$ cat config.mk
export PLATFORM = asap7
export DESIGN_NAME = fixed_packer_flat
export DESIGN_NICKNAME = d
export VERILOG_FILES = /design/src/rtl/fixed_packer_if.sv /design/src/rtl/fixed_packer.sv /design/src/flat_wrapper.sv
export SDC_FILE = /design/constraint.sdc
export NUM_CORES = 1
export LEC_CHECK = 0
export BUFFER_PORTS_ARGS = -buffer_cell BUFx4_ASAP7_75t_R
export CORE_MARGIN = 1
export CORE_UTILIZATION = 45
export CORNER = TC
export CTS_CLUSTER_DIAMETER = 8
export CTS_CLUSTER_SIZE = 8
export DETAILED_ROUTE_END_ITERATION = 16
export HOLD_SLACK_MARGIN = 12.0
export PLACE_DENSITY = 0.64
export SYNTH_ARGS = -nofsm -noshare
export SYNTH_HDL_FRONTEND = slang
export SYNTH_SLANG_ARGS = --single-unit
$ cat constraint.sdc
# times in ps, capacitances in fF
create_clock -name clk -period 430 [get_ports clk]
set_input_delay 64.5 -clock clk [delete_from_list [all_inputs] [get_ports clk]]
set_output_delay 64.5 -clock clk [all_outputs]
set_load 5 [all_outputs]
$ cat src/rtl/fixed_packer_if.sv
// Valid/ready handshake bundle for the fixed-to-float packer.
// The slave modport is the packer's view; the master modport is the environment's view.
interface fixed_packer_if;
  logic               in_valid;
  logic               in_ready;
  logic signed [31:0] in_fixed;
  logic               out_valid;
  logic               out_ready;
  logic        [31:0] out_float;

  modport slave (
    input  in_valid, in_fixed, out_ready,
    output in_ready, out_valid, out_float
  );

  modport master (
    output in_valid, in_fixed, out_ready,
    input  in_ready, out_valid, out_float
  );
endinterface

$ cat src/rtl/fixed_packer.sv
// Sequential signed Q2.30 to IEEE-754 single packer with round-to-nearest-even.
// Define PACKER_FAST_NORM_EN for a single-cycle barrel-shift normalizer.
module fixed_packer #(
  parameter int FRAC_BITS = 30
) (
  input  logic          clk,
  input  logic          rst_n,
  fixed_packer_if.slave bus,
  output logic          busy
);

  localparam int         DATA_W   = 32;
  localparam logic [7:0] EXP_INIT = 8'(127 + 31 - FRAC_BITS);

  typedef enum logic [2:0] {IDLE, ABS, NORM, ROUND, DONE} state_t;

  state_t                   state, state_nxt;
  logic signed [DATA_W-1:0] fix_r;
  logic                     sign_r;
  logic        [DATA_W-1:0] mag_r;
  logic        [DATA_W-1:0] abs_mag;
  logic        [7:0]        exp_r;
  logic        [DATA_W-1:0] float_r;

  // Round the normalized magnitude (bit 31 set) and assemble the float word.
  function automatic logic [31:0] pack_rne(input logic s, input logic [31:0] m,
                                           input logic [7:0] e);
    logic [23:0] mant;
    logic        guard;
    logic        sticky;
    logic [7:0]  e_out;
    guard  = m[7];
    sticky = |m[6:0];
    mant   = {1'b0, m[30:8]} + 24'(guard && (sticky || m[8]));
    e_out  = e;
    if (mant[23]) begin
      mant  = 24'd0;
      e_out = e + 8'd1;
    end
    return {s, e_out, mant[22:0]};
  endfunction

`ifdef PACKER_FAST_NORM_EN
  function automatic logic [4:0] count_lz(input logic [31:0] m);
    logic [4:0] lz;
    lz = 5'd0;
    for (int i = 0; i < 32; i++) begin
      if (m[i]) lz = 5'(31 - i);
    end
    return lz;
  endfunction

  logic [4:0] lz;
  assign lz = count_lz(mag_r);
`endif

  // -0x80000000 wraps back to 0x80000000, which is the correct magnitude.
  assign abs_mag = fix_r[DATA_W-1] ? $unsigned(-fix_r) : $unsigned(fix_r);

  always_ff @(posedge clk or negedge rst_n) begin
    if (!rst_n) state <= IDLE;
    else        state <= state_nxt;
  end

  always_comb begin
    state_nxt = state;
    case (state)
      IDLE:  if (bus.in_valid) state_nxt = ABS;
      ABS:   state_nxt = (fix_r == '0) ? DONE : NORM;
`ifdef PACKER_FAST_NORM_EN
      NORM:  state_nxt = ROUND;
`else
      NORM:  if (mag_r[DATA_W-1]) state_nxt = ROUND;
`endif
      ROUND: state_nxt = DONE;
      DONE:  if (bus.out_ready) state_nxt = IDLE;
      default: state_nxt = IDLE;
    endcase
  end

  assign bus.in_ready  = (state == IDLE);
  assign bus.out_valid = (state == DONE);
  assign bus.out_float = float_r;
  assign busy          = (state != IDLE);

  // Capture, absolute value and normalization
  always_ff @(posedge clk) begin
    case (state)
      IDLE: if (bus.in_valid) fix_r <= bus.in_fixed;
      ABS: begin
        sign_r <= fix_r[DATA_W-1];
        mag_r  <= abs_mag;
        exp_r  <= EXP_INIT;
      end
`ifdef PACKER_FAST_NORM_EN
      NORM: begin
        mag_r <= mag_r << lz;
        exp_r <= exp_r - 8'(lz);
      end
`else
      NORM: if (!mag_r[DATA_W-1]) begin
        mag_r <= mag_r << 1;
        exp_r <= exp_r - 8'd1;
      end
`endif
      default: ;
    endcase
  end

  // Result register: zero short-circuits in ABS, everything else in ROUND
  always_ff @(posedge clk or negedge rst_n) begin
    if (!rst_n) begin
      float_r <= '0;
    end else if (state == ABS && fix_r == '0) begin
      float_r <= '0;
    end else if (state == ROUND) begin
      float_r <= pack_rne(sign_r, mag_r, exp_r);
    end
  end

endmodule

$ cat src/flat_wrapper.sv
// flat-port wrapper written by rule: the top's interface ports become plain ports
module fixed_packer_flat 
#(
  parameter int FRAC_BITS = 30
)
  (clk, rst_n, busy, bus_in_valid, bus_in_fixed, bus_out_ready, bus_in_ready, bus_out_valid, bus_out_float);
  fixed_packer_if bus_i ();
  input  logic clk;
  input  logic rst_n;
  output logic busy;
  input wire logic [$bits(bus_i.in_valid)-1:0] bus_in_valid;
  input wire logic [$bits(bus_i.in_fixed)-1:0] bus_in_fixed;
  input wire logic [$bits(bus_i.out_ready)-1:0] bus_out_ready;
  output wire logic [$bits(bus_i.in_ready)-1:0] bus_in_ready;
  output wire logic [$bits(bus_i.out_valid)-1:0] bus_out_valid;
  output wire logic [$bits(bus_i.out_float)-1:0] bus_out_float;
  assign bus_i.in_valid = bus_in_valid;
  assign bus_i.in_fixed = bus_in_fixed;
  assign bus_i.out_ready = bus_out_ready;
  assign bus_in_ready = bus_i.in_ready;
  assign bus_out_valid = bus_i.out_valid;
  assign bus_out_float = bus_i.out_float;
  fixed_packer #(.FRAC_BITS(FRAC_BITS)) u_core (.clk(clk), .rst_n(rst_n), .bus(bus_i), .busy(busy));
endmodule
# After elaboration in Yosys (flattened, before gate mapping)
# Cells that the tools add are included.
# Widths: inputs -> output; s select.
# totals
ff_bits	108
input_bits	36
output_inout_bits	35
elab_cells	45
# op_classes
n_addsub	4
eq_ne	8
muxes	14
n_reduce_logical	12
# ops
cell	count
$mux 32	4
$pmux 32 s2	1
$logic_not 32->1	1
$neg 32->32	1
$add 23x1->24	1
$mux 23	1
$mux 8	2
$pmux 8 s2	1
$pmux 3 s5	1
$mux 3	4
$add 8x1->8 const B	1
$sub 8x1->8 const B	1
$reduce_or 7->1	1
$eq 3x2->1 const B	2
$ne 2x2->1 const B	3
$reduce_and 2->1	2
$reduce_bool 2->1	2
$eq 3x1->1 const B	1
$eq 3x3->1 const B	1
$logic_not 3->1	1
$reduce_and 3->1	1
$reduce_bool 3->1	1
$logic_and 1x1->1	2
$ne 2x1->1 const B	1
$logic_or 1x1->1	1

# Longest topological paths before layout
# Gate-level depths: netlist of run 1.
# depth
word_depth	7
depth_mapped	8
mapped_depth_nobuf	5

# Worst setup path before layout of run 1
# No wires, ideal clock.
# synth_timing
path_type	register -> register
from	reg u_core.mag_r[8]
to	reg u_core.float_r[27] (netlist: u_core.bus.out_float[27])
setup_time_ps	22.4
arrival_ps	287.4
required_ps	407.6
setup_slack_ps	120.2
stages_incl_launch_ff	7
n_path_buf	1
synth_period_minus_slack_ps	309.8
cell_sequence	DFFHQNx1 OR4x1 OR4x2 OR3x1 BUFx6f XOR2x2 AO32x1
# synth_via
elab_chain_cells	6
# synth_rtl
item	line	source
from (decl)	fixed_packer.sv:20	logic [DATA_W-1:0] mag_r;
from (signal assigned)	fixed_packer.sv:92	mag_r <= abs_mag;
from (signal assigned)	fixed_packer.sv:102	mag_r <= mag_r << 1;
$logic_or 1x1->1	fixed_packer.sv:34	mant = {1'b0, m[30:8]} + 24'(guard && (sticky || m[8]));
$logic_and 1x1->1	fixed_packer.sv:34	
$add 23x1->24 (*)	fixed_packer.sv:34	
$mux 8 (*)	fixed_packer.sv:36	if (mant[23]) begin
$mux 32 (*)	fixed_packer.sv:116	end else if (state == ROUND) begin
$mux 32 (*)	fixed_packer.sv:114	end else if (state == ABS && fix_r == '0) begin
to (signal assigned)	fixed_packer.sv:117	float_r <= pack_rne(sign_r, mag_r, exp_r);
to (decl)	fixed_packer.sv:23	logic [DATA_W-1:0] float_r;
# Mark *: on every way between the ends. The rest lies on a longest branch, timed or not. The select of a mux whose other input is x is not followed.
# A chain may end at the register's enable or synchronous reset.

# Worst setup path in the final report of run 1
# Same ends and word-level chain as after synthesis.

==> out/qor.csv, run 1 <==
metric,value,unit
Worst-Skew Late Latency,69,ps
Max Cap Viol,0,
worst-path cell chain,OR4x1 > OR4x2 > OR3x1 > XOR2x2 > AO32x1,
First DRT Iteration DRCs,178,
DRT antenna net count,0,
share of cells above drive strength 1,26.0,%
pin count of the biggest net entering global routing,65,
Final Setup Violations,0,
Post-DP Area,91.4,um2
GPL Wtd Cong,0.554,
total CTS buffers,9,
Adder-Cell Fraction of Synth Area,0,%
LEAKAGE,68.3,nW
post-layout min period,360,ps
Final Util,52.2,%
mapped cell area,82.5,um2
Synth Instances,596,
placed cell count,763,
die extent in y,15.5,um
final worst-path cycle share,83.8,%
Setup crit end kind,flip-flop,
compound-cell area share of the yosys netlist,25.0,%
most frequent cells in the layout,"81 x AO21x1, 79 x BUFx4, 73 x DFFHQNx1",
Fin Setup TNS,0,ps
number of global-route vias before repair,5125,
Pins Over Slew Limit,0,
crit path DAT,412,ps
Routed M2 length,687,um
Top delay family on crit path,simple AND/OR/NAND/NOR gates,
flip-flop and latch count after synthesis,108,
routed vias/inst,7.33,
DR WL M4,125,um
post-DP HPWL,1.15,mm
drc violations,0,
final hold violations,0,
htree depth,3,
Sink Count,108,
clk buf depth,2,
Slew @ Worst Pin,148,ps
Rows,49,
clock-pin slew on the worst setup and hold paths,32,ps
Ports,71,
final wirelength,1.53,mm
Initial Util,46.2,%
largest family of logic cells by synthesized area,compound AO/OA/AOI/OAI gates,
WP buf/inv,0,
RSZ-0062 raised after global routing,false,
filler cell count,941,
Yosys cell types,34,
Slew HR,53.7,%
pre-CTS setup slack,74.9,ps
first-pass GRT wire length,2.50,mm
Hold Crit Class,input pin to flip-flop,
status,completed,
Final Skew,5.94,ps
gr usage total,7.79,%
Final Instance Count excl. Fillers,780,
syn avg cell area,0.138,um2
simple-gate area share of the yosys netlist,19.4,%
post-DR wirelength/cell,1.96,um
via count,5719,
Overflow after GRT,0,
fin nets,713,
Final Cell Area,93.2,um2
CP Launch Type,flip-flop,
maximum vdd drop,6790,uV
Worst EP required,482,ps
synth-to-layout area growth,13.1,%
CP max FO,17,
ANT cells,0,
Syn. warnings,1,
xor/xnor share of the synthesized area,6.81,%
die span in x,15.5,um
Power Total,1.83,mW
CP Class,flip-flop to flip-flop,
"commonest non-fill, non-tap cell in the layout",AO21x1,
Pwr Density,19700,nW/um2
"Setup Fix Bufs, Post-CTS",0,
die area,241,um2
core area,179,um2
crit path max-delay cell type,DFFHQNx1,
WHS,18.3,ps
M3 wire len,680,um
TritonCTS clock tree,built,
Port Buffers,70,
Peak Freq,2770,MHz
DRT Pass-1 Iters,3,
max incr delay on CP,76,ps
clock root buffer,BUFx4,
Final WS setup,69.6,ps
post-synthesis sequential area ratio,41.9,%
==> path summary, 6_finish.rpt <==
kind,cells after the start,slack [ps],start,to
max in group asynchronous,2,378,rst_n,u_core.bus.out_float[22]
worst min register to register,1,54,u_core.sign_r,u_core.sign_r
worst max-delay path,5,70,u_core.mag_r[8],u_core.bus.out_float[27]
worst max register to register,5,70,u_core.mag_r[8],u_core.bus.out_float[27]
worst min-delay path,3,18,bus_out_ready,u_core.state[2]
min in group asynchronous,2,20,rst_n,u_core.bus.out_float[6]
==> cells in the mapped netlist <==
library cell | number | area share (%)
AO21x1 | 81 | 8.6
DFFHQNx1 | 73 | 26
INVx1 | 53 | 2.8
NOR2x1 | 43 | 4.6
BUFx2 | 36 | 3.2
AO32x1 | 35 | 5.0
DFFASRHQNx1 | 35 | 16
XOR2x2 | 26 | 5.1
AND4x1 | 22 | 2.7
OAI22x1 | 21 | 3.7
AND2x2 | 19 | 2.0
AND3x1 | 19 | 2.0
OAI21x1 | 19 | 2.7
OR3x1 | 19 | 2.0
NAND2x1 | 14 | 1.5
OR2x2 | 13 | 1.4
XNOR2x2 | 9 | 1.8
OR4x1 | 8 | 0.99
OA21x2 | 7 | 0.87
AO221x1 | 6 | 1.1
AND5x1 | 5 | 0.71
AOI211x1 | 5 | 1.1
AOI21x1 | 5 | 0.71
BUFx3 | 5 | 0.53
OA211x2 | 4 | 0.57
OR5x1 | 3 | 0.42
AO31x2 | 2 | 0.57
BUFx6f | 2 | 0.35
NAND3x1 | 2 | 0.39
AND5x2 | 1 | 0.35
AOI22x1 | 1 | 0.18
NOR3x1 | 1 | 0.19
OR4x2 | 1 | 0.14
TIEHIx1 | 1 | 0.053
==> final cells by class <==
type / count / area [um2] / area share, %
multi-input cells: 391 / 42.2 / 45.3
repair buffers: 79 / 8.03 / 8.62
clock buffers: 12 / 1.37 / 1.47
well taps: 98 / 2.86 / 3.07
clock inverters: 4 / 0.365 / 0.391
inverters: 53 / 2.32 / 2.49
tie cells: 35 / 1.53 / 1.64
flip-flops and latches: 108 / 34.6 / 37.1
==> logic make-up after synthesis <==
logic type / after synthesis
flip-flops: 108
buffers and inverters: 96
XOR/XNOR: 35
other: 1
AND/OR/NAND/NOR: 170
AO/OA/AOI/OAI: 186
==> power by group <==
| part | internal, mW | switching (mW) |
|---|---|---|
| Combinational | 0.487 | 0.462 |
| Clock | 0.0628 | 0.100 |
| Sequential | 0.541 | 0.182 |
==> timing repair <==
item                                    in CTS  in global routing
resized for setup                            0                  0
hold endpoints to repair                    35                  0
endpoints found under the setup margin       0                  0
hold buffers                                 1                  0
==> worst register-to-register path, stage by stage (launching register included) <==
cell and delay, ps:
DFFHQNx1 76, OR4x1 57, OR4x2 75, OR3x1 68
XOR2x2 45, AO32x1 24
==> registers in the layout, indices dropped and copies added (netlist names) <==
signal                flops
u_core.fix_r             32
u_core.exp_r              8
u_core.bus.out_float     32
u_core.state              3
u_core.sign_r             1
u_core.mag_r             32
==> per-layer routing <==
metal  share of wire [%]  track usage (%)
M5                   2.3             2.38
M2                    45             20.1
M3                    44             13.6
M4                   8.2             2.34
M6                     0                0
M7                     0                0
Note: power is estimated with default switching activity, not from simulation.
==> run 2: changes to the inputs <==
Clock period 430 ps to 352 ps, I/O delays scaled along.
==> out/qor.csv, run 2 (synthesis results as in run 1) <==
metric,value,unit
final wirelength,1.54,mm
Ports,71,
pin count of the biggest net entering global routing,38,
Initial Util,46.2,%
filler cell count,939,
WHS Path Cells,2,
CP Launch Type,flip-flop,
Fin Setup TNS,0,ps
share of cells above drive strength 1,31.9,%
Final Setup Violations,0,
Overflow after GRT,0,
CP max FO,17,
total CTS buffers,9,
core area,179,um2
via count,5861,
Hold Crit Class,input pin to flip-flop,
area occupied by multi-input gates,42.2,um2
gr usage total,7.98,%
most frequent cells in the layout,"81 x AO21x1, 79 x BUFx4, 73 x DFFHQNx1",
clock root buffer,BUFx4,
Worst-Skew Late Latency,69,ps
drc violations,0,
Final Cell Area,98.1,um2
LEAKAGE,73.6,nW
Routed M2 length,695,um
Final Skew,5.89,ps
M3 wire len,687,um
number of global-route vias before repair,5487,
TritonCTS clock tree,built,
pre-CTS setup slack,18.2,ps
Worst EP required,405,ps
post-CTS resize count,0,
post-DR wirelength/cell,1.83,um
Max Cap Viol,0,
GPL Wtd Cong,0.542,
Final WS setup,13.4,ps
final worst-path cycle share,96.2,%
Slew @ Worst Pin,156,ps
Peak Freq,2950,MHz
Pwr Density,23500,nW/um2
Pins Over Slew Limit,0,
"commonest non-fill, non-tap cell in the layout",AO21x1,
Setup crit end kind,flip-flop,
Slew HR,51.3,%
RSZ-0062 raised after global routing,false,
die area,241,um2
Sink Count,108,
Post-DP Area,93.6,um2
reg2reg path depth,5,
Rows,49,
post-layout min period,339,ps
Final Util,54.9,%
htree depth,3,
crit path DAT,392,ps
routed vias/inst,6.98,
Port Buffers,70,
DRT antenna net count,0,
die span in x,15.5,um
CP Class,flip-flop to flip-flop,
status,completed,
ANT cells,0,
synth-to-layout area growth,19.0,%
DRT Pass-1 Iters,4,
final hold violations,0,
DR WL M4,118,um
maximum vdd drop,6590,uV
fin nets,773,
First DRT Iteration DRCs,186,
"Setup Fix Bufs, Post-CTS",0,
first-pass GRT wire length,2.60,mm
clk buf depth,2,
Sequential Area,34.6,um2
die extent in y,15.5,um
clock-pin slew on the worst setup and hold paths,33,ps
Power Total,2.30,mW
post-DP HPWL,1.17,mm
-- run 2: cell types whose count changed in the layout (fill, tap and decap cells not counted) --
cell / before / now
INVx5: 2 / 5
INVx3: 1 / 0
BUFx2: 2 / 35
INVx4: 1 / 0
BUFx8: 1 / 0
BUFx3: 6 / 33
BUFx6f: 2 / 1
CKINVDCx5p33: 0 / 1
-- run 2: layer usage --
metal | part of all wire [%] | GRT usage [%]
M2 | 45 | 20.6
M3 | 45 | 14.2
M4 | 7.7 | 2.18
M5 | 2.3 | 2.35
M6 | 0 | 0
M7 | 0 | 0
-- run 2: critical path, stage by stage, from the launching register on --
cell	delay, ps
DFFHQNx1	59
OR4x1	52
OR4x2	75
OR3x1	64
XOR2x2	45
AO32x1	23
-- run 2: path summary, 6_finish.rpt --
| path | from | end | slack [ps] |
|---|---|---|---|
| worst max-delay path | u_core.mag_r[10] | u_core.bus.out_float[27] | 13 |
| worst min-delay path | bus_in_valid | u_core.state[0] | 20 |
| worst max register to register | u_core.mag_r[10] | u_core.bus.out_float[27] | 13 |
| worst min register to register | u_core.sign_r | u_core.sign_r | 55 |
| max in group asynchronous | rst_n | u_core.bus.out_float[23] | 272 |
| min in group asynchronous | rst_n | u_core.bus.out_float[3] | 41 |
-- run 2: metrics by stage --
stage	hold slack, ps	instances
finish	19.6	840
global route	13.8	840
CTS	17.0	840
detailed placement	56.2	789
global placement	56.4	789
floorplan	31.6	630
-- run 2: layout make-up --
class / instances / area share [%]
timing repair buffer: 139 / 13.0
clock inverter: 6 / 0.847
sequential: 108 / 35.2
multi-input combinational: 391 / 43.0
tap: 98 / 2.91
inverter: 53 / 2.36
clock buffer: 10 / 1.14
tie: 35 / 1.56
-- run 2: where the power goes --
part / internal [mW] / switching, mW / total, mW
clock: 0.0698 / 0.133 / 0.203
combinational: 0.645 / 0.632 / 1.28
sequential: 0.660 / 0.165 / 0.826
total: 1.37 / 0.930 / 2.30
-- run 2: timing repair --
action                                  4_1_cts  5_1_grt
endpoints found under the setup margin        0        0
endpoints found under the hold margin        68        0
hold buffers                                 35        0
==> run 3: changes to the inputs <==
Settings changed: PLACE_DENSITY 0.64 to 0.73.
==> out/qor.csv, run 3 (synthesis results as in run 1) <==
metric,value,unit
share of total power in the clock network,8.2,%
Slew HR,55.4,%
final worst-path cycle share,96.0,%
area occupied by multi-input gates,42.2,um2
die extent in y,15.5,um
total CTS buffers,9,
Fin Setup TNS,0,ps
register share of total power,35.9,%
Final Skew,5.27,ps
max incr delay on CP,74,ps
clock-pin slew on the worst setup and hold paths,31,ps
"Setup Fix Bufs, Post-CTS",0,
"commonest non-fill, non-tap cell in the layout",AO21x1,
Final WS setup,13.9,ps
Pwr Density,23300,nW/um2
post-DR wirelength/cell,1.82,um
crit path DAT,389,ps
htree depth,3,
post-layout min period,338,ps
hold buffers post-CTS,37,
Initial Util,46.2,%
Sw Share,40.4,%
Comb power frac,55.9,%
core area,179,um2
die span in x,15.5,um
pin count of the biggest net entering global routing,64,
via count,5964,
clk buf depth,2,
GPL Wtd Cong,0.558,
WHS,21.2,ps
Max Cap Viol,0,
drc violations,0,
TritonCTS clock tree,built,
Top delay family on crit path,simple AND/OR/NAND/NOR gates,
gr usage total,7.87,%
status,completed,
filler cell count,878,
Worst EP required,403,ps
Sequential Area,34.6,um2
ANT cells,0,
crit path max-delay cell type,OR4x2,
Overflow after GRT,0,
synth-to-layout area growth,19.2,%
number of global-route vias before repair,5411,
final wirelength,1.53,mm
worst-path cell chain,OR4x1 > OR4x2 > OR3x1 > XOR2x2 > AO32x1,
Worst-Skew Late Latency,68,ps
First DRT Iteration DRCs,208,
DRT Pass-1 Iters,4,
Final Util,55.0,%
CP Class,flip-flop to flip-flop,
WP buf/inv,0,
post-DP HPWL,1.16,mm
Slew @ Worst Pin,143,ps
DRT antenna net count,0,
RSZ-0062 raised after global routing,false,
maximum vdd drop,6250,uV
share of cells above drive strength 1,32.0,%
Ports,71,
Rows,49,
first-pass GRT wire length,2.56,mm
Power Total,2.29,mW
Hold Crit Class,input pin to asynchronous set/reset pin,
die area,241,um2
CP Launch Type,flip-flop,
clock root buffer,BUFx4,
Switch Pwr,0.927,mW
final hold violations,0,
most frequent cells in the layout,"81 x AO21x1, 79 x BUFx4, 73 x DFFHQNx1",
Pins Over Slew Limit,0,
Sink Count,108,
Port Buffers,70,
Final Setup Violations,0,
CP max FO,17,
cell-internal power,1.37,mW
post-CTS resize count,0,
LEAKAGE,73.4,nW
fin nets,774,
Setup crit end kind,flip-flop,
pre-CTS setup slack,16.7,ps
routed vias/inst,7.09,
Peak Freq,2960,MHz
==> run 3: cell types whose count changed in the layout (fill, tap and decap cells not counted) <==
cell          before  now
BUFx2             35   37
BUFx4f             0    1
INVx4              0    2
INVx5              5    0
INVx3              0    2
BUFx6f             1    2
BUFx10             1    0
CKINVDCx5p33       1    2
BUFx3             33   31
==> run 3: through the flow <==
stage / area (um2) / cells
floorplan: 83.9 / 630
global placement: 93.6 / 788
detailed placement: 93.6 / 788
CTS: 98.3 / 841
global route: 98.3 / 841
finish: 98.3 / 841
==> run 3: tightest hold or removal path, delay by kind of cell <==
kind | cells | cell delay (ps)
buffers and inverters | 4 | 68
==> run 3: per-layer routing <==
metal,share of wire (%),up-vias,global-route usage (%),wire length [um]
M4,9.5,34,2.02,145
M7,0,-,0,0
M1,-,2374,-,-
M2,43,3230,20.1,652
M6,0,0,0,0
M5,2.2,0,2.20,33
M3,46,326,14.3,700
==> run 3: path summary, 6_finish.rpt <==
kind	from	endpoint	slack, ps	depth (start not counted)
setup / recovery	u_core.mag_r[9]	u_core.bus.out_float[27]	14	5
hold / removal	rst_n	u_core.bus.out_float[17]	21	4
setup reg to reg	u_core.mag_r[9]	u_core.bus.out_float[27]	14	5
hold reg to reg	u_core.sign_r	u_core.sign_r	56	1
max in group asynchronous	rst_n	u_core.bus.out_float[30]	239	5
min in group clk	bus_in_valid	u_core.state[0]	21	2
==> run 3: final cells by class <==
| type | instances | area share [%] |
|---|---|---|
| Clock buffer | 10 | 1.05 |
| Clock inverter | 6 | 0.979 |
| Inverter | 53 | 2.36 |
| Multi-Input combinational cell | 391 | 42.9 |
| Sequential cell | 108 | 35.2 |
| Tap cell | 98 | 2.91 |
| Tie cell | 35 | 1.56 |
| Timing Repair Buffer | 140 | 13.1 |
==> run 3: power by group through the flow <==
stage               sequential (mW)  combinational [mW]  clock, mW
global placement              0.836                1.26          0
detailed placement            0.841                1.27          0
global route                  0.838                1.34      0.202
floorplan                     0.839                1.04          0
finish                        0.824                1.28      0.187
CTS                           0.824                1.28      0.192
